**src/rtl/kinase_ctrl_pkg.sv**
```systemverilog
// Shared types and constants for the kinase valve sequencer.
// Holds the group widths, the sequencer state enum, the registered command
// payload and the pump phase pattern table.
package kinase_ctrl_pkg;

    localparam int unsigned CTRL_A_W    = 13;
    localparam int unsigned CTRL_S_W    = 4;
    localparam int unsigned PUMP_A_W    = 3;
    localparam int unsigned PUMP_B_W    = 2;
    localparam int unsigned PUMP_CYC_W  = 8;
    localparam int unsigned PHASE_LEN_W = 16;
    localparam int unsigned PHASE_IDX_W = 2;
    localparam int unsigned CNT_W       = 16;

    typedef enum logic [2:0] {
        ST_IDLE   = 3'd0,
        ST_SETTLE = 3'd1,
        ST_PUMP   = 3'd2,
        ST_FLUSH  = 3'd3,
        ST_DONE   = 3'd4
    } seq_state_t;

    typedef struct packed {
        logic [CTRL_A_W-1:0]   ctrl_a;
        logic [CTRL_S_W-1:0]   ctrl_s;
        logic                  pump_sel;
        logic [PUMP_CYC_W-1:0] pump_cycles;
    } seq_cmd_t;

    // Phases per full pump cycle: pump A has 3, pump B has 2.
    function automatic logic [PHASE_IDX_W-1:0] phase_count(input logic sel);
        return sel ? PHASE_IDX_W'(2) : PHASE_IDX_W'(3);
    endfunction

    // Valve pattern for a phase; pump B patterns sit in the low two bits.
    function automatic logic [PUMP_A_W-1:0] phase_pattern(input logic sel,
                                                          input logic [PHASE_IDX_W-1:0] idx);
        logic [PUMP_A_W-1:0] pat;
        pat = '0;
        if (!sel) begin
            case (idx)
                2'd0:    pat = 3'b100;
                2'd1:    pat = 3'b010;
                2'd2:    pat = 3'b001;
                default: pat = 3'b000;
            endcase
        end else begin
            case (idx)
                2'd0:    pat = 3'b001;
                2'd1:    pat = 3'b010;
                default: pat = 3'b000;
            endcase
        end
        return pat;
    endfunction

endpackage

```
**src/rtl/kinase_valve_sequencer_if.sv**
```systemverilog
// Command handshake bundle for the kinase valve sequencer.
// master: drives cmd_valid and the cmd_* payload, receives cmd_ready.
// slave : the sequencer side.
interface kinase_valve_sequencer_if;
    import kinase_ctrl_pkg::*;

    logic                  cmd_valid;
    logic                  cmd_ready;
    logic [CTRL_A_W-1:0]   cmd_ctrl_a;
    logic [CTRL_S_W-1:0]   cmd_ctrl_s;
    logic                  cmd_pump_sel;
    logic [PUMP_CYC_W-1:0] cmd_pump_cycles;

    modport master (
        output cmd_valid, cmd_ctrl_a, cmd_ctrl_s, cmd_pump_sel, cmd_pump_cycles,
        input  cmd_ready
    );

    modport slave (
        input  cmd_valid, cmd_ctrl_a, cmd_ctrl_s, cmd_pump_sel, cmd_pump_cycles,
        output cmd_ready
    );

endinterface

```
**src/rtl/peristaltic_phase_gen.sv**
```systemverilog
// Peristaltic pump phase generator.
// Ports: clk, rst_n; enable (high for every PUMP cycle), sel (0 = pump A,
// 1 = pump B), phase_len (cycles per phase), cycles (full pump cycles);
// pattern (current valve pattern, 0 when disabled), last (final PUMP cycle).
// Counters restart whenever enable is low, so the first enabled cycle shows
// phase 0 with no setup latency.
module peristaltic_phase_gen
    import kinase_ctrl_pkg::*;
(
    input  logic                   clk,
    input  logic                   rst_n,
    input  logic                   enable,
    input  logic                   sel,
    input  logic [PHASE_LEN_W-1:0] phase_len,
    input  logic [PUMP_CYC_W-1:0]  cycles,
    output logic [PUMP_A_W-1:0]    pattern,
    output logic                   last
);

    logic [PHASE_LEN_W-1:0] r_tick;
    logic [PHASE_IDX_W-1:0] r_idx;
    logic [PUMP_CYC_W-1:0]  r_cyc;
    logic                   w_phase_end;
    logic                   w_cycle_end;

    assign w_phase_end = (r_tick == phase_len - PHASE_LEN_W'(1));
    assign w_cycle_end = w_phase_end && (r_idx == phase_count(sel) - PHASE_IDX_W'(1));

    // Separate tick/phase/cycle counters: 255 x 3 x phase_len never wraps.
    always_ff @(posedge clk or negedge rst_n) begin
        if (!rst_n) begin
            r_tick <= '0;
            r_idx  <= '0;
            r_cyc  <= '0;
        end else if (!enable) begin
            r_tick <= '0;
            r_idx  <= '0;
            r_cyc  <= '0;
        end else if (w_phase_end) begin
            r_tick <= '0;
            if (w_cycle_end) begin
                r_idx <= '0;
                r_cyc <= r_cyc + PUMP_CYC_W'(1);
            end else begin
                r_idx <= r_idx + PHASE_IDX_W'(1);
            end
        end else begin
            r_tick <= r_tick + PHASE_LEN_W'(1);
        end
    end

    assign pattern = enable ? phase_pattern(sel, r_idx) : '0;
    assign last    = enable && w_cycle_end && (r_cyc == cycles - PUMP_CYC_W'(1));

endmodule

```
**src/rtl/kinase_valve_sequencer.sv**
```systemverilog
// Kinase valve sequencer: accepts a valve/pump command, holds the valve masks
// through a settle period and a peristaltic pump period, then vents the used
// groups for a flush period and pulses done (and aborted if cut short).
// Ports: clk, rst_n; cmd_if (slave handshake + payload); abort;
// pad_ctrl_a/s, pad_pump_a/b (valve drives); pad_flush_* (vent drives);
// busy, done, aborted (status).
module kinase_valve_sequencer
    import kinase_ctrl_pkg::*;
#(
    parameter int unsigned SETTLE_CYC = 16,
    parameter int unsigned PHASE_CYC  = 8,
    parameter int unsigned FLUSH_CYC  = 4
) (
    input  logic                  clk,
    input  logic                  rst_n,
    kinase_valve_sequencer_if.slave cmd_if,
    input  logic                  abort,
    output logic [CTRL_A_W-1:0]   pad_ctrl_a,
    output logic [CTRL_S_W-1:0]   pad_ctrl_s,
    output logic [PUMP_A_W-1:0]   pad_pump_a,
    output logic [PUMP_B_W-1:0]   pad_pump_b,
    output logic [CTRL_A_W-1:0]   pad_flush_ctrl_a,
    output logic [CTRL_S_W-1:0]   pad_flush_ctrl_s,
    output logic [PUMP_A_W-1:0]   pad_flush_pump_a,
    output logic [PUMP_B_W-1:0]   pad_flush_pump_b,
    output logic                  busy,
    output logic                  done,
    output logic                  aborted
);

    seq_state_t          r_state;
    seq_cmd_t            r_cmd;
    logic [CNT_W-1:0]    r_cnt;
    logic                r_abort_flag;
    logic                r_ready;
    logic                r_busy;
    logic                r_done;
    logic                r_aborted;
    logic [CTRL_A_W-1:0] r_pad_ctrl_a;
    logic [CTRL_S_W-1:0] r_pad_ctrl_s;
    logic [CTRL_A_W-1:0] r_flush_ctrl_a;
    logic [CTRL_S_W-1:0] r_flush_ctrl_s;
    logic [PUMP_A_W-1:0] r_flush_pump_a;
    logic [PUMP_B_W-1:0] r_flush_pump_b;

    logic                w_pump_en;
    logic [PUMP_A_W-1:0] w_pattern;
    logic                w_pump_last;
    logic                w_settle_end;
    logic                w_abort_take;
    logic                w_to_flush;

    assign w_pump_en    = (r_state == ST_PUMP);
    assign w_settle_end = (r_state == ST_SETTLE) && (r_cnt == CNT_W'(SETTLE_CYC - 1));
    assign w_abort_take = abort && ((r_state == ST_SETTLE) || (r_state == ST_PUMP));
    assign w_to_flush   = w_abort_take
                       || (w_settle_end && (r_cmd.pump_cycles == '0))
                       || (w_pump_en && w_pump_last);

    peristaltic_phase_gen u_phase_gen (
        .clk       (clk),
        .rst_n     (rst_n),
        .enable    (w_pump_en),
        .sel       (r_cmd.pump_sel),
        .phase_len (PHASE_LEN_W'(PHASE_CYC)),
        .cycles    (r_cmd.pump_cycles),
        .pattern   (w_pattern),
        .last      (w_pump_last)
    );

    // Sequencer FSM; valve, vent and status outputs change on the transition edges.
    always_ff @(posedge clk or negedge rst_n) begin
        if (!rst_n) begin
            r_state        <= ST_IDLE;
            r_cmd          <= '0;
            r_cnt          <= '0;
            r_abort_flag   <= 1'b0;
            r_ready        <= 1'b1;
            r_busy         <= 1'b0;
            r_done         <= 1'b0;
            r_aborted      <= 1'b0;
            r_pad_ctrl_a   <= '0;
            r_pad_ctrl_s   <= '0;
            r_flush_ctrl_a <= '0;
            r_flush_ctrl_s <= '0;
            r_flush_pump_a <= '0;
            r_flush_pump_b <= '0;
        end else begin
            r_done    <= 1'b0;
            r_aborted <= 1'b0;
            if (w_to_flush) begin
                r_state        <= ST_FLUSH;
                r_cnt          <= '0;
                r_pad_ctrl_a   <= '0;
                r_pad_ctrl_s   <= '0;
                r_flush_ctrl_a <= r_cmd.ctrl_a;
                r_flush_ctrl_s <= r_cmd.ctrl_s;
                r_flush_pump_a <= r_cmd.pump_sel ? '0 : '1;
                r_flush_pump_b <= r_cmd.pump_sel ? '1 : '0;
                if (w_abort_take) begin
                    r_abort_flag <= 1'b1;
                end
            end else begin
                case (r_state)
                    ST_IDLE: begin
                        // cmd_ready is high throughout IDLE
                        if (cmd_if.cmd_valid) begin
                            r_state      <= ST_SETTLE;
                            r_cmd        <= '{ctrl_a:      cmd_if.cmd_ctrl_a,
                                              ctrl_s:      cmd_if.cmd_ctrl_s,
                                              pump_sel:    cmd_if.cmd_pump_sel,
                                              pump_cycles: cmd_if.cmd_pump_cycles};
                            r_cnt        <= '0;
                            r_abort_flag <= 1'b0;
                            r_ready      <= 1'b0;
                            r_busy       <= 1'b1;
                            r_pad_ctrl_a <= cmd_if.cmd_ctrl_a;
                            r_pad_ctrl_s <= cmd_if.cmd_ctrl_s;
                        end
                    end
                    ST_SETTLE: begin
                        if (w_settle_end) begin
                            r_state <= ST_PUMP;
                        end else begin
                            r_cnt <= r_cnt + CNT_W'(1);
                        end
                    end
                    ST_PUMP: begin
                        // duration tracked by the phase generator
                    end
                    ST_FLUSH: begin
                        if (r_cnt == CNT_W'(FLUSH_CYC - 1)) begin
                            r_state        <= ST_DONE;
                            r_flush_ctrl_a <= '0;
                            r_flush_ctrl_s <= '0;
                            r_flush_pump_a <= '0;
                            r_flush_pump_b <= '0;
                            r_done         <= 1'b1;
                            r_aborted      <= r_abort_flag;
                        end else begin
                            r_cnt <= r_cnt + CNT_W'(1);
                        end
                    end
                    ST_DONE: begin
                        r_state <= ST_IDLE;
                        r_ready <= 1'b1;
                        r_busy  <= 1'b0;
                    end
                    default: begin
                        r_state <= ST_IDLE;
                        r_ready <= 1'b1;
                        r_busy  <= 1'b0;
                    end
                endcase
            end
        end
    end

    assign cmd_if.cmd_ready = r_ready;
    assign busy             = r_busy;
    assign done             = r_done;
    assign aborted          = r_aborted;
    assign pad_ctrl_a       = r_pad_ctrl_a;
    assign pad_ctrl_s       = r_pad_ctrl_s;
    assign pad_pump_a       = r_cmd.pump_sel ? '0 : w_pattern;
    assign pad_pump_b       = r_cmd.pump_sel ? w_pattern[PUMP_B_W-1:0] : '0;
    assign pad_flush_ctrl_a = r_flush_ctrl_a;
    assign pad_flush_ctrl_s = r_flush_ctrl_s;
    assign pad_flush_pump_a = r_flush_pump_a;
    assign pad_flush_pump_b = r_flush_pump_b;

endmodule

```
**src/flat_wrapper.sv**
```systemverilog
// flat-port wrapper written by rule: the top's interface ports become plain ports
module kinase_valve_sequencer_flat import kinase_ctrl_pkg::*;
#(
    parameter int unsigned SETTLE_CYC = 16,
    parameter int unsigned PHASE_CYC  = 8,
    parameter int unsigned FLUSH_CYC  = 4
)
  (clk, rst_n, abort, pad_ctrl_a, pad_ctrl_s, pad_pump_a, pad_pump_b, pad_flush_ctrl_a, pad_flush_ctrl_s, pad_flush_pump_a, pad_flush_pump_b, busy, done, aborted, cmd_if_cmd_valid, cmd_if_cmd_ctrl_a, cmd_if_cmd_ctrl_s, cmd_if_cmd_pump_sel, cmd_if_cmd_pump_cycles, cmd_if_cmd_ready);
  kinase_valve_sequencer_if cmd_if_i ();
  input  logic clk;
  input  logic rst_n;
  input  logic abort;
  output logic [CTRL_A_W-1:0] pad_ctrl_a;
  output logic [CTRL_S_W-1:0] pad_ctrl_s;
  output logic [PUMP_A_W-1:0] pad_pump_a;
  output logic [PUMP_B_W-1:0] pad_pump_b;
  output logic [CTRL_A_W-1:0] pad_flush_ctrl_a;
  output logic [CTRL_S_W-1:0] pad_flush_ctrl_s;
  output logic [PUMP_A_W-1:0] pad_flush_pump_a;
  output logic [PUMP_B_W-1:0] pad_flush_pump_b;
  output logic busy;
  output logic done;
  output logic aborted;
  input wire logic [$bits(cmd_if_i.cmd_valid)-1:0] cmd_if_cmd_valid;
  input wire logic [$bits(cmd_if_i.cmd_ctrl_a)-1:0] cmd_if_cmd_ctrl_a;
  input wire logic [$bits(cmd_if_i.cmd_ctrl_s)-1:0] cmd_if_cmd_ctrl_s;
  input wire logic [$bits(cmd_if_i.cmd_pump_sel)-1:0] cmd_if_cmd_pump_sel;
  input wire logic [$bits(cmd_if_i.cmd_pump_cycles)-1:0] cmd_if_cmd_pump_cycles;
  output wire logic [$bits(cmd_if_i.cmd_ready)-1:0] cmd_if_cmd_ready;
  assign cmd_if_i.cmd_valid = cmd_if_cmd_valid;
  assign cmd_if_i.cmd_ctrl_a = cmd_if_cmd_ctrl_a;
  assign cmd_if_i.cmd_ctrl_s = cmd_if_cmd_ctrl_s;
  assign cmd_if_i.cmd_pump_sel = cmd_if_cmd_pump_sel;
  assign cmd_if_i.cmd_pump_cycles = cmd_if_cmd_pump_cycles;
  assign cmd_if_cmd_ready = cmd_if_i.cmd_ready;
  kinase_valve_sequencer #(.SETTLE_CYC(SETTLE_CYC), .PHASE_CYC(PHASE_CYC), .FLUSH_CYC(FLUSH_CYC)) u_core (.clk(clk), .rst_n(rst_n), .cmd_if(cmd_if_i), .abort(abort), .pad_ctrl_a(pad_ctrl_a), .pad_ctrl_s(pad_ctrl_s), .pad_pump_a(pad_pump_a), .pad_pump_b(pad_pump_b), .pad_flush_ctrl_a(pad_flush_ctrl_a), .pad_flush_ctrl_s(pad_flush_ctrl_s), .pad_flush_pump_a(pad_flush_pump_a), .pad_flush_pump_b(pad_flush_pump_b), .busy(busy), .done(done), .aborted(aborted));
endmodule
```
**config.mk**
```make
export PLATFORM = ihp-sg13g2
export DESIGN_NAME = kinase_valve_sequencer_flat
export DESIGN_NICKNAME = d
export VERILOG_FILES = /design/src/rtl/kinase_ctrl_pkg.sv /design/src/rtl/kinase_valve_sequencer_if.sv /design/src/rtl/peristaltic_phase_gen.sv /design/src/rtl/kinase_valve_sequencer.sv /design/src/flat_wrapper.sv
export SDC_FILE = /design/constraint.sdc
export NUM_CORES = 1
export LEC_CHECK = 0
export BUFFER_PORTS_ARGS = -buffer_cell sg13g2_buf_2
export CAP_MARGIN = 15
export CORE_UTILIZATION = 28
export CTS_BUF_LIST = sg13g2_buf_4 sg13g2_buf_8 sg13g2_buf_16
export CTS_CLUSTER_DIAMETER = 40
export DETAILED_ROUTE_END_ITERATION = 7
export GPL_TIMING_DRIVEN = 0
export REMOVE_ABC_BUFFERS = 1
export SETUP_SLACK_MARGIN = 0.15
export SLEW_MARGIN = 20
export SYNTH_ARGS = -nofsm -noshare
export SYNTH_HDL_FRONTEND = slang
export SYNTH_HIERARCHICAL = 1
export SYNTH_SLANG_ARGS = --single-unit
export TNS_END_PERCENT = 1
```
**constraint.sdc**
```tcl
create_clock -name clk -period 2.3 [get_ports clk]
set_input_delay 0.115 -clock clk [delete_from_list [all_inputs] [get_ports clk]]
set_output_delay 0.115 -clock clk [all_outputs]
set_load 0.02 [all_outputs]
```
# Word-level counts from Yosys, hierarchy flattened
# Index checks and enable logic that the tools add are counted.
# Widths: inputs -> output; s select.
[totals] regBits=115 in_bits=30 out_inout_bits=48 wordCells=133
[op_classes] n_addsub=6 n_eq_ne=20 n_mux=58 bitwise_logic=2 n_reduce_logical=27
[op_table] cell="$mux 16" n=6
[op_table] cell="$mux 13" n=6
[op_table] cell="$pmux 16 s3" n=1
[op_table] cell="$mux 3" n=11
[op_table] cell="$add 16x1->16 const B" n=2
[op_table] cell="$mux 4" n=6
[op_table] cell="$mux 8" n=3
[op_table] cell="$eq 16x2->1 const B" n=1
[op_table] cell="$eq 16x3->1 const B" n=1
[op_table] cell="$eq 16x4->1 const B" n=1
[op_table] cell="$mux 2" n=8
[op_table] cell="$mux 1" n=12
[op_table] cell="$pmux 3 s4" n=1
[op_table] cell="$pmux 3 s3" n=1
[op_table] cell="$reduce_and 3->1" n=3
[op_table] cell="$add 8x1->8 const B" n=1
[op_table] cell="$eq 8x8->1" n=1
[op_table] cell="$logic_not 8->1" n=1
[op_table] cell="$ne 2x1->1 const B" n=4
[op_table] cell="$reduce_and 4->1" n=2
[op_table] cell="$reduce_bool 2->1" n=4
[op_table] cell="$sub 8x1->8 const B" n=1
[op_table] cell="$logic_and 1x1->1" n=7
[op_table] cell="$eq 3x2->1 const B" n=2
[op_table] cell="19 further kinds" n=27

# Logic depth before layout (Yosys ltp)
# Gate-level depths: netlist (run 1).
[logic_depth] ltp_word=10 depth_mapped=14 depth_no_buf=12

# Modules after synthesis
# Netlist (run 1), hierarchy kept.
[modules_own_cells] module="kinase_valve_sequencer" instances=1 cells_each=377 area_per_inst_um2=7068.8 seq_area_each_um2=4213.0
[modules_own_cells] module="peristaltic_phase_gen" instances=1 cells_each=262 area_per_inst_um2=3743.0 seq_area_each_um2=1273.7

# Least setup slack after synthesis (run 1)
# Ideal clock, no wire load.
[synth_timing] path_kind="register -> register" from="reg u_core.u_phase_gen.r_tick[0]" to="reg u_core.r_flush_ctrl_a[11] (netlist: u_core/pad_flush_ctrl_a[11])" setup_ps=118 arrival_ps=1646 required_ps=2182 slack_ps=536 path_stages_with_launch=14 path_buffers=2 period_less_slack_ps=1764 path_cell_list="dfrbpq_1 > and2_1 > a21oi_1 > a21oi_1 > o21ai_1 > nor4_2 > nand3_1 > nor4_1 > o21ai_1 > o21ai_1 > a22oi_1 > buf_2 > buf_2 > mux2_1"
[synth_between] elab_chain_len=8 word_cells_on_any_way=10 cone_classes="eq/ne (1); mux (1); reduce/logical (8)"
[synth_rtl] item="start, declared" line_no="peristaltic_phase_gen.sv:20" text="logic [PHASE_LEN_W-1:0] r_tick;"
[synth_rtl] item="start signal, assigned" line_no="peristaltic_phase_gen.sv:48" text="r_tick <= r_tick + PHASE_LEN_W'(1);"
[synth_rtl] item="$eq 16x3->1 (*)" line_no="peristaltic_phase_gen.sv:26" text="assign w_phase_end = (r_tick == phase_len - PHASE_LEN_W'(1));"
[synth_rtl] item="$logic_and 1x1->1 (*)" line_no="peristaltic_phase_gen.sv:27" text="assign w_cycle_end = w_phase_end && (r_idx == phase_count(sel) - PHASE_IDX_W'(1));"
[synth_rtl] item="$logic_and 1x1->1 (*) (2 in a row)" line_no="peristaltic_phase_gen.sv:53" text="assign last = enable && w_cycle_end && (r_cyc == cycles - PUMP_CYC_W'(1));"
[synth_rtl] item="named net u_core.w_pump_last" line_no="kinase_valve_sequencer.sv:48" text="logic w_pump_last;"
[synth_rtl] item="$logic_and 1x1->1 (*)" line_no="kinase_valve_sequencer.sv:58" text="|| (w_pump_en && w_pump_last);"
[synth_rtl] item="$logic_or 1x1->1 (*)" line_no="kinase_valve_sequencer.sv:58"
[synth_rtl] item="$reduce_bool 2->1 (no line)"
[synth_rtl] item="$reduce_and 2->1 (no line)"
[synth_rtl] item="end signal, assigned" line_no="kinase_valve_sequencer.sv:96" text="r_flush_ctrl_a <= r_cmd.ctrl_a;"
[synth_rtl] item="end, declared" line_no="kinase_valve_sequencer.sv:41" text="logic [CTRL_A_W-1:0] r_flush_ctrl_a;"
# The timed path passes the listed nets; every way through them passes the cells marked *.
# A chain may end at the register's enable or synchronous reset.

# Worst setup path after layout (run 1)
[layout_timing] from="reg u_core.u_phase_gen.r_tick[14]" to="reg u_core.r_flush_ctrl_a[11] (netlist: u_core/pad_flush_ctrl_a[11])"
# Same word-level chain as after synthesis.

==> flow_metrics.tcl, run 1 <==
set metrics [dict create \
    outcome "finished, violations left" \
    violated_checks "fanout limit" \
    crit_family "simple AND/OR/NAND/NOR gates" \
    grt_setup_unrepaired "yes" \
    synth_unique_cells 38 \
    syn-instance-count 639 \
    number_of_top_level_pins 78 \
    vias 4928 \
    switching_share_of_power_pct 14.4 \
    place_inst 807 \
    share_of_the_yosys_chip_area_belonging_to_registers_pct 50.7 \
    critical-path-max-stage-delay_ps 220 \
    worst_path_arrival_time_ps 2240 \
    ys_ff_latch 112 \
    worst-setup-path-type "reg2reg" \
    seq_pwr_share_pct 59.9 \
    routed_wl_um 21700 \
    timing.critical_path.fanout_max 8 \
    tap-cell-count 0 \
    hold_path_class "in2reg" \
    place.port_buffers 77 \
    synth_xor_xnor_area_share_pct 5.77 \
    report.final.slew_viol_count 0 \
    timing.critical_path.cells "or2_1, a221oi_1, nor3_1, nor4_2, nand3_1, nor4_2, o21ai_1, o21ai_1, a22oi_1, buf_8, buf_4, mux2_1" \
    dp.final_hpwl_um 16500 \
    synth_compound_gate_area_share_pct 8.39 \
    synth_cell_count_leaders "sg13g2_dfrbpq_1 (112), sg13g2_nand2_1 (60), sg13g2_nor2_1 (59)" \
    layout.nets 889 \
    drv_cap 0 \
    max_clock_freq_mhz 486 \
    worst_ir_drop_vdd_mv 7.51 \
    synthMuxAreaShare_pct 6.38 \
    final_cells 857 \
    numCtsBuffers 17 \
    ctsRootBufferMaster "sg13g2_buf_8" \
    detail_route.iter0.violations 186 \
    via_per_inst 5.75 \
    drt_first_pass_iters 4 \
    insertion_delay_ps 310 \
    netlist_area_um2 10800 \
    cts_tree "built" \
    cts.reportedPaths.clkPinSlew_ps 30 \
    post_route_ant_nets 0 \
    die_width_um 232 \
    number_of_max_fanout_violations_in_the_final_report 1 \
    dominantRegCellSynth "sg13g2_dfrbpq_1" \
    yosys_warnings 5 \
    worstSetupEndpointType "flip-flop" \
    timing_hold_violations_final 0 \
    grt_first_pass_wirelength_um 34300 \
    yosys.cell_count.top_type "sg13g2_dfrbpq_1" \
    gr-usage-all-layers_pct 5.46 \
    internal-power_mw 3.65 \
    synth_top_cells_by_area "sg13g2_dfrbpq_1 (51%), sg13g2_mux2_1 (6.4%), sg13g2_nand2_1 (4.0%)" \
    gpl.final_weighted_congestion 0.528 \
    power.static_leakage_nw 1600 \
    grt_max_degree 17 \
    critical_path.startpoint_type "flip-flop" \
    cpMaxStageDelayCell "sg13g2_dfrbpq_1" \
    final.fill_count 2383 \
    crit_path_cell_count 12 \
    antenna_violations_before_repair 0 \
    cellPowerDensity_nw_per_um2 317 \
    start_util_pct 28.6 \
    routed_len_inst_um 25.3 \
    syn_to_final_growth_pct 24.5 \
    post-synth-top-area-cell "sg13g2_dfrbpq_1" \
    die-area_um2 53600 \
    period_minus_ws_final_ps 2060 \
    first_global_vias 5151 \
    worstPathBufferInverterCount 2 \
    slew_worst_pin_ps 308 \
    drcViolationCount 0 \
    row_count 51 \
    synthDominantCellAreaShare_pct 50.7 \
    fraction_of_the_mapped_netlist_area_in_simple_logic_gates_pct 24.3 \
    synth_comb_area_leader "simple AND/OR/NAND/NOR gates" \
    final_util_pct 35.6 \
    ff2ff_path_depth 12 \
    number_of_cells_traversed_by_the_worst_hold_path 2 \
    antenna_cells 0 \
    synth.avg_cell_area_um2 16.9 \
    chipHeight_um 232 \
    ctsHtreeMaxLevel 4 \
    worst_clock_skew_ps 7.57 \
    finalSetupViolCount 0 \
    required_ps 2490 \
    cts_sink_cnt 112 \
    post_route_cells_drive_above_1_share_pct 15.1 \
    combinationalPowerShare_pct 2.8 \
    grt_overflow_total 0 \
    min_period_over_period_pct 89.4 \
    power_frac_clock_pct 37.4 \
    p_sw_uw 615 \
    maximum_buffer_depth_of_the_clock_tree 2 \
    timing.slew.headroom_pct 87.7 \
    placeableCoreArea_um2 37800 \
]
==> worst paths after layout <==
check	start	slack (ps)	endpoint
max	u_core/u_phase_gen/r_tick[14]	240	u_core/pad_flush_ctrl_a[11]
max in group asynchronous	rst_n	1230	u_core/pad_ctrl_a[0]
min	cmd_if_cmd_pump_cycles[2]	40	u_core/r_cmd[2]
min in group asynchronous	rst_n	170	u_core/u_phase_gen/r_cyc[0]
max reg2reg	u_core/u_phase_gen/r_tick[14]	240	u_core/pad_flush_ctrl_a[11]
min reg2reg	u_core/r_abort_flag	290	u_core/aborted
==> registers in the layout, summed over array words and instances, names as in the netlist <==
register and flops:
u_core/aborted 1, u_core/busy 1, u_core/cmd_if.cmd_ready 1, u_core/done 1
u_core/pad_ctrl_a 13, u_core/pad_ctrl_s 4, u_core/pad_flush_ctrl_a 13, u_core/pad_flush_ctrl_s 4
u_core/pad_flush_pump_a 1, u_core/pad_flush_pump_b 1, u_core/r_abort_flag 1, u_core/r_cmd 26
u_core/r_cnt 16, u_core/r_state 3, u_core/u_phase_gen/r_cyc 8, u_core/u_phase_gen/r_idx 2
u_core/u_phase_gen/r_tick 16
==> cell usage in the layout (no fill, tap or decap), types with 11 or more instances in the layout <==
master                instances
sg13g2_tielo                 61
sg13g2_nand4_1               11
sg13g2_nor3_1                22
sg13g2_nor2_1                58
sg13g2_xor2_1                17
sg13g2_dfrbpq_1             108
sg13g2_a21oi_1               35
sg13g2_nor2b_1               29
sg13g2_buf_1                 51
sg13g2_o21ai_1               37
sg13g2_inv_1                 40
sg13g2_dlygate4sd3_1         25
sg13g2_mux2_1                38
sg13g2_nand3_1               24
sg13g2_buf_16                16
sg13g2_and2_1                20
sg13g2_xnor2_1               26
sg13g2_nor4_1                11
sg13g2_buf_2                 79
sg13g2_nand2_1               60
==> per-layer routing <==
layer	wire length [µm]	track usage, %
Metal5	7	0
Metal2	11500	13.4
Metal3	9940	8.95
Metal4	245	0
==> metrics by stage <==
stage | setup TNS (ps) | setup WS (ps) | hold slack (ps) | power (mW) | cell area (µm²)
6_report | 0 | 244 | 35.4 | 4.27 | 13500
3_3_place_gp | -30620 | -1350 | 280 | 2.67 | 11700
3_5_place_dp | -11350 | -356 | 281 | 2.67 | 12100
4_1_cts | 0 | 103 | 16.8 | 4.30 | 13300
5_1_grt | 0 | 101 | 18.6 | 4.39 | 13500
2_1_floorplan | -3160 | -272 | 212 | 2.62 | 11000
==> timing repair <==
item	in CTS	in global routing
hold buffers	25	0
pin swaps	2	8
setup buffers	2	6
gates resized for setup	10	16
setup endpoints to repair	52	54
endpoints found under the hold margin	42	0
==> power by group through the flow <==
stage	clock (mW)	sequential (mW)	combinational (mW)
after floorplan	0	2.58	0.0347
after global placement	0	2.59	0.0803
after detailed placement	0	2.58	0.0892
after CTS	1.63	2.56	0.116
after global routing	1.70	2.55	0.131
final	1.60	2.56	0.118
==> cell type report <==
type | count | area, µm² | area share, %
sequential | 112 | 5490 | 40.8
multi-input combinational | 459 | 4890 | 36.4
timing repair buffer | 161 | 1610 | 12.0
clock buffer | 17 | 749 | 5.57
tie | 66 | 479 | 3.56
inverter | 42 | 232 | 1.73
==> logic make-up after synthesis <==
kind of cell,Yosys count
AOI/OAI and AO/OA,92
xor gates and xnor gates,43
buffers and inverters,66
DFF,112
muxes,38
other,2
and+or+nand+nor,286
Note: power is estimated with default switching activity, not from simulation.
==> inputs of run 2 (changes only) <==
- CORE_UTILIZATION: 28 -> 36
==> flow_metrics.tcl, run 2 (synthesis results as in run 1) <==
set metrics [dict create \
    outcome "finished, violations left" \
    violated_checks "fanout limit" \
    place.port_buffers 77 \
    chipHeight_um 208 \
    number_of_max_fanout_violations_in_the_final_report 1 \
    number_of_top_level_pins 78 \
    row_count 45 \
    maximum_buffer_depth_of_the_clock_tree 2 \
    worst_path_arrival_time_ps 2200 \
    die-area_um2 43400 \
    slew_worst_pin_ps 296 \
    period_minus_ws_final_ps 2010 \
    post_route_ant_nets 0 \
    gpl.final_weighted_congestion 0.521 \
    grt_max_degree 17 \
    first_global_vias 5061 \
    via_per_inst 5.76 \
    cts_sink_cnt 112 \
    setup-tns-final_ps 0 \
    cpMaxStageDelayCell "sg13g2_buf_1" \
    die_width_um 208 \
    hold_path_class "in2reg" \
    syn_to_final_growth_pct 24.7 \
    timing.critical_path.cells "buf_1, buf_1, nand3_1, nand2_1, nand3_1, nor4_2, o21ai_1, o21ai_1, a22oi_1, buf_4, buf_4, nand2_2, buf_8, o21ai_1" \
    antenna_cells 0 \
    finalSetupViolCount 0 \
    worst_ir_drop_vdd_mv 13.9 \
    grt_overflow_total 0 \
    drcViolationCount 0 \
    worst_clock_skew_ps 8.41 \
    critical-path-max-stage-delay_ps 240 \
    detail_route.iter0.violations 202 \
    holdWs_ps 21.6 \
    start_util_pct 36.8 \
    drv_cap 0 \
    placeableCoreArea_um2 29400 \
    largestRegisters "u_core/r_cmd: 26 flops, u_core/r_cnt: 16 flops, u_core/u_phase_gen/r_tick: 16 flops" \
    post_route_cells_drive_above_1_share_pct 15.1 \
    min_period_over_period_pct 87.6 \
    largest_register_ffs 26 \
    cts.reportedPaths.clkPinSlew_ps 30 \
    area_taken_by_flip_flops_and_latches_um2 5490 \
    critical_path.startpoint_type "flip-flop" \
    worst-setup-path-type "reg2reg" \
    routed_wl_um 21300 \
    final.fill_count 1731 \
    grt_first_pass_wirelength_um 32900 \
    multi_input_comb_area_um2 4900 \
    layout_commonest_cell "sg13g2_dfrbpq_1" \
    max_clock_freq_mhz 496 \
    dp.final_hpwl_um 16100 \
    ctsRootBufferMaster "sg13g2_buf_8" \
    grt_setup_unrepaired "yes" \
    required_ps 2480 \
    vias 4967 \
    numCtsBuffers 17 \
    antenna_violations_before_repair 0 \
    report.final.slew_viol_count 0 \
    timing.critical_path.fanout_max 8 \
    gr-usage-all-layers_pct 6.62 \
    power.static_leakage_nw 1070 \
    timing_hold_violations_final 0 \
    tap-cell-count 0 \
    routed_len_inst_um 24.8 \
    worstSetupEndpointType "flip-flop" \
    insertion_delay_ps 300 \
    cts_tree "built" \
    layout_common_cells "sg13g2_dfrbpq_1 (109), sg13g2_buf_2 (79), sg13g2_tielo (61)" \
    drt_first_pass_iters 4 \
    cellPowerDensity_nw_per_um2 315 \
    top_register "u_core/r_cmd" \
    layout.nets 894 \
    timing.critical_path.mode_cell "sg13g2_o21ai_1" \
    timing.slew.headroom_pct 88.2 \
    ctsHtreeMaxLevel 4 \
]
-- run 2: cell count changes in the layout (fill, tap and decap cells not counted), sizes merged --
cell	previous run	this run
buf	153	160
dlygate4sd3	25	23
-- run 2: routing by layer --
| layer | up-vias | GRT usage [%] | wire (µm) |
|---|---|---|---|
| Metal2 | 2232 | 16.0 | 11400 |
| Metal1 | 2661 | - | - |
| Metal4 | 0 | 0 | 355 |
| Metal5 | - | 0 | 0 |
| Metal3 | 74 | 11.0 | 9620 |
-- run 2: cell type report --
cell class	count	area share, %
tie cells	66	3.55
multi-input cells	459	36.3
repair buffers	166	12.1
inverters	42	1.72
clock buffers	17	5.56
flip-flops and latches	112	40.7
-- run 2: what timing repair did --
action                                  CTS  global route
gates resized for setup                   9            18
hold endpoints to repair                 37             0
endpoints found under the setup margin   55            52
pin swaps                                 1             8
hold buffers                             23             0
setup buffers                             1             9
-- run 2: per-stage QoR --
step           total power, mW  area, µm²  std cells  setup slack (ps)  utilization [%]
3_3_place_gp              2.66      11700        756             -1320             39.9
6_report                  4.25      13500        862               285             45.9
5_1_grt                   4.36      13500        862               132             45.9
3_5_place_dp              2.67      12100        812              -383             41.3
4_1_cts                   4.27      13300        853               100             45.3
2_1_floorplan             2.62      11000        679              -272                -
-- run 2: report_power, final --
part / internal [mW] / switching [mW]
Clock: 1.04 / 0.537
Combinational: 0.0554 / 0.0618
Sequential: 2.56 / 0.000383
-- run 2: final timing paths --
| check | startpoint | end | slack (ps) | cells past startpoint |
|---|---|---|---|---|
| setup / recovery | u_core/r_cmd[8] | u_core/r_cnt[15] | 290 | 14 |
| hold / removal | cmd_if_cmd_pump_cycles[2] | u_core/r_cmd[2] | 20 | 2 |
| setup reg to reg | u_core/r_cmd[8] | u_core/r_cnt[15] | 290 | 14 |
| hold reg to reg | u_core/u_phase_gen/r_tick[0] | u_core/u_phase_gen/r_tick[0] | 290 | 1 |
| max in group asynchronous | rst_n | u_core/pad_ctrl_a[4] | 1290 | 5 |
| min in group asynchronous | rst_n | u_core/r_cnt[5] | 180 | 2 |
-- run 2: worst max-delay path: cells and delay by family (launching register included) --
family / cells / cell delay (ps)
buffers and inverters: 5 / 740
and+or+nand+nor: 5 / 610
AOI/OAI and AO/OA: 4 / 370
DFF: 1 / 170
==> inputs of run 3 (changes only) <==
- RECOVER_POWER: unset -> 100
==> flow_metrics.tcl, run 3 (synthesis results as in run 1) <==
set metrics [dict create \
    outcome "finished, violations left" \
    violated_checks "fanout limit" \
    timing.reg2reg.setup_slack_ps 270 \
    number_of_max_fanout_violations_in_the_final_report 1 \
    timing.slew.headroom_pct 88.2 \
    holdWs_ps 21.7 \
    critical-path-max-stage-delay_ps 210 \
    cpMaxStageDelayCell "sg13g2_nor4_1" \
    grt_max_degree 17 \
    layout_commonest_cell "sg13g2_dfrbpq_1" \
    dp_slack_ps -383 \
    drv_cap 0 \
    final.fill_count 1753 \
    gr-usage-all-layers_pct 6.62 \
    timing_hold_violations_final 0 \
    report.power.total_mw 4.26 \
    required_ps 2480 \
    worst_ir_drop_vdd_mv 13.9 \
    number_of_cells_traversed_by_the_worst_hold_path 2 \
    first_global_vias 5061 \
    area_taken_by_flip_flops_and_latches_um2 5490 \
    cts_sink_cnt 112 \
    tap-cell-count 0 \
    post_route_cells_drive_above_1_share_pct 8.93 \
    maximum_buffer_depth_of_the_clock_tree 2 \
    gpl.final_weighted_congestion 0.521 \
    antenna_cells 0 \
    detail_route.iter0.violations 211 \
    hold_end "u_core/r_cmd[2]" \
    dpl-instance-area_um2 12100 \
    number_of_top_level_pins 78 \
    grt_first_pass_wirelength_um 32900 \
    grt_overflow_total 0 \
    routed_wl_um 21300 \
    worstSetupEndpointType "flip-flop" \
    min_period_over_period_pct 88.3 \
    syn_to_final_growth_pct 23.6 \
    max_clock_freq_mhz 492 \
    cellPowerDensity_nw_per_um2 319 \
    worst_hold_startpoint "cmd_if_cmd_pump_cycles[2]" \
    chipHeight_um 208 \
    r2r_end "u_core/pad_ctrl_a[2]" \
    worst_slack_ps 268 \
    period_minus_ws_final_ps 2030 \
    hold_path_class "in2reg" \
    slew_worst_pin_ps 296 \
    power.static_leakage_nw 1070 \
    drcViolationCount 0 \
    grt_setup_unrepaired "yes" \
    dp.final_hpwl_um 16100 \
    vias 4945 \
    ctsRootBufferMaster "sg13g2_buf_8" \
    antenna_violations_before_repair 0 \
    routed_len_inst_um 24.8 \
    start_util_pct 36.8 \
    top_register "u_core/r_cmd" \
    row_count 45 \
    place.port_buffers 77 \
    multi_input_comb_area_um2 4880 \
    placeableCoreArea_um2 29400 \
    final_util_pct 45.5 \
    die_width_um 208 \
    critical_path.startpoint_type "flip-flop" \
    via_per_inst 5.74 \
    worst-setup-path-type "reg2reg" \
    cts_tree "built" \
    timing.critical_path.fanout_max 8 \
    numCtsBuffers 17 \
    ff2ff_path_depth 13 \
    worst_path_arrival_time_ps 2210 \
    drt_first_pass_iters 4 \
    worst_clock_skew_ps 8.29 \
    die-area_um2 43400 \
    design_area_um2 13400 \
    insertion_delay_ps 300 \
    r2r_start "u_core/r_state[1]" \
    largestRegisters "u_core/r_cmd: 26 flops, u_core/r_cnt: 16 flops, u_core/u_phase_gen/r_tick: 16 flops" \
    cts.reportedPaths.clkPinSlew_ps 30 \
    finalSetupViolCount 0 \
    post_route_ant_nets 0 \
    layout_common_cells "sg13g2_dfrbpq_1 (109), sg13g2_buf_1 (107), sg13g2_tielo (61)" \
    timing.critical_path.mode_cell "sg13g2_buf_1" \
    largest_register_ffs 26 \
    ctsHtreeMaxLevel 4 \
    layout.nets 894 \
    report.final.slew_viol_count 0 \
    timing.critical_path.cells "buf_1, inv_1, nor3_1, buf_1, nand3_1, nor4_1, o21ai_1, o21ai_1, and2_1, a21o_1, buf_4, buf_1, a21oi_1" \
]
-- run 3: cell count changes in the layout (fill, tap and decap cells not counted) --
cell / change
sg13g2_nor3_1: +1
sg13g2_nor2_1: +1
sg13g2_buf_8: -1
sg13g2_nor4_2: -1
sg13g2_nor2_2: -1
sg13g2_buf_2: -49
sg13g2_nor3_2: -1
sg13g2_nor4_1: +1
sg13g2_buf_1: +50
-- run 3: repair_timing --
item                       in CTS  in global routing
pin swaps                       1                  8
hold endpoints to repair       37                  0
setup endpoints to repair      55                 52
setup buffers                   1                  9
resized for setup               9                 18
hold buffers                   23                  0
-- run 3: how the worst max path moves through the flow --
stage | start | endpoint | slack, ps
floorplan | u_core/r_cmd[1] | u_core/r_cnt[15] | -270
global placement | u_core/r_cmd[1] | u_core/r_cnt[1] | -1320
detailed placement | u_core/r_state[1] | u_core/r_cnt[1] | -380
CTS | u_core/u_phase_gen/r_tick[0] | u_core/r_cnt[1] | 100
global route | u_core/r_state[1] | u_core/pad_ctrl_a[2] | 70
finish | u_core/r_state[1] | u_core/pad_ctrl_a[2] | 270
-- run 3: layout make-up --
type / instances / share of cell area, %
clock buffer: 17 / 5.61
inverter: 42 / 1.74
multi-input combinational: 459 / 36.5
sequential: 112 / 41.1
tie: 66 / 3.59
timing repair buffer: 166 / 11.4
-- run 3: power by group --
group,total (mW),internal [mW],switching [mW]
Clock,1.58,1.04,0.539
Combinational,0.117,0.0552,0.0619
Sequential,2.56,2.56,0.000384
-- run 3: critical path: cells and delay by family (launching register included) --
kind,cells,cell delay [ps]
AND/OR/NAND/NOR,4,600
AO/OA/AOI/OAI,4,360
buffers and inverters,5,750
flip-flops,1,200
-- run 3: routing by layer --
layer   wire length [µm]  part of all wire (%)  GRT usage (%)
Metal2             11400                    54           16.0
Metal3              9640                    45           11.0
Metal4               277                   1.3              0
Metal5                 0                     0              0
-- run 3: per-stage QoR --
stage / std cells / setup TNS [ps]
2_1_floorplan: 679 / -3160
3_3_place_gp: 756 / -29430
3_5_place_dp: 812 / -10440
4_1_cts: 853 / 0
5_1_grt: 862 / 0
6_report: 862 / 0
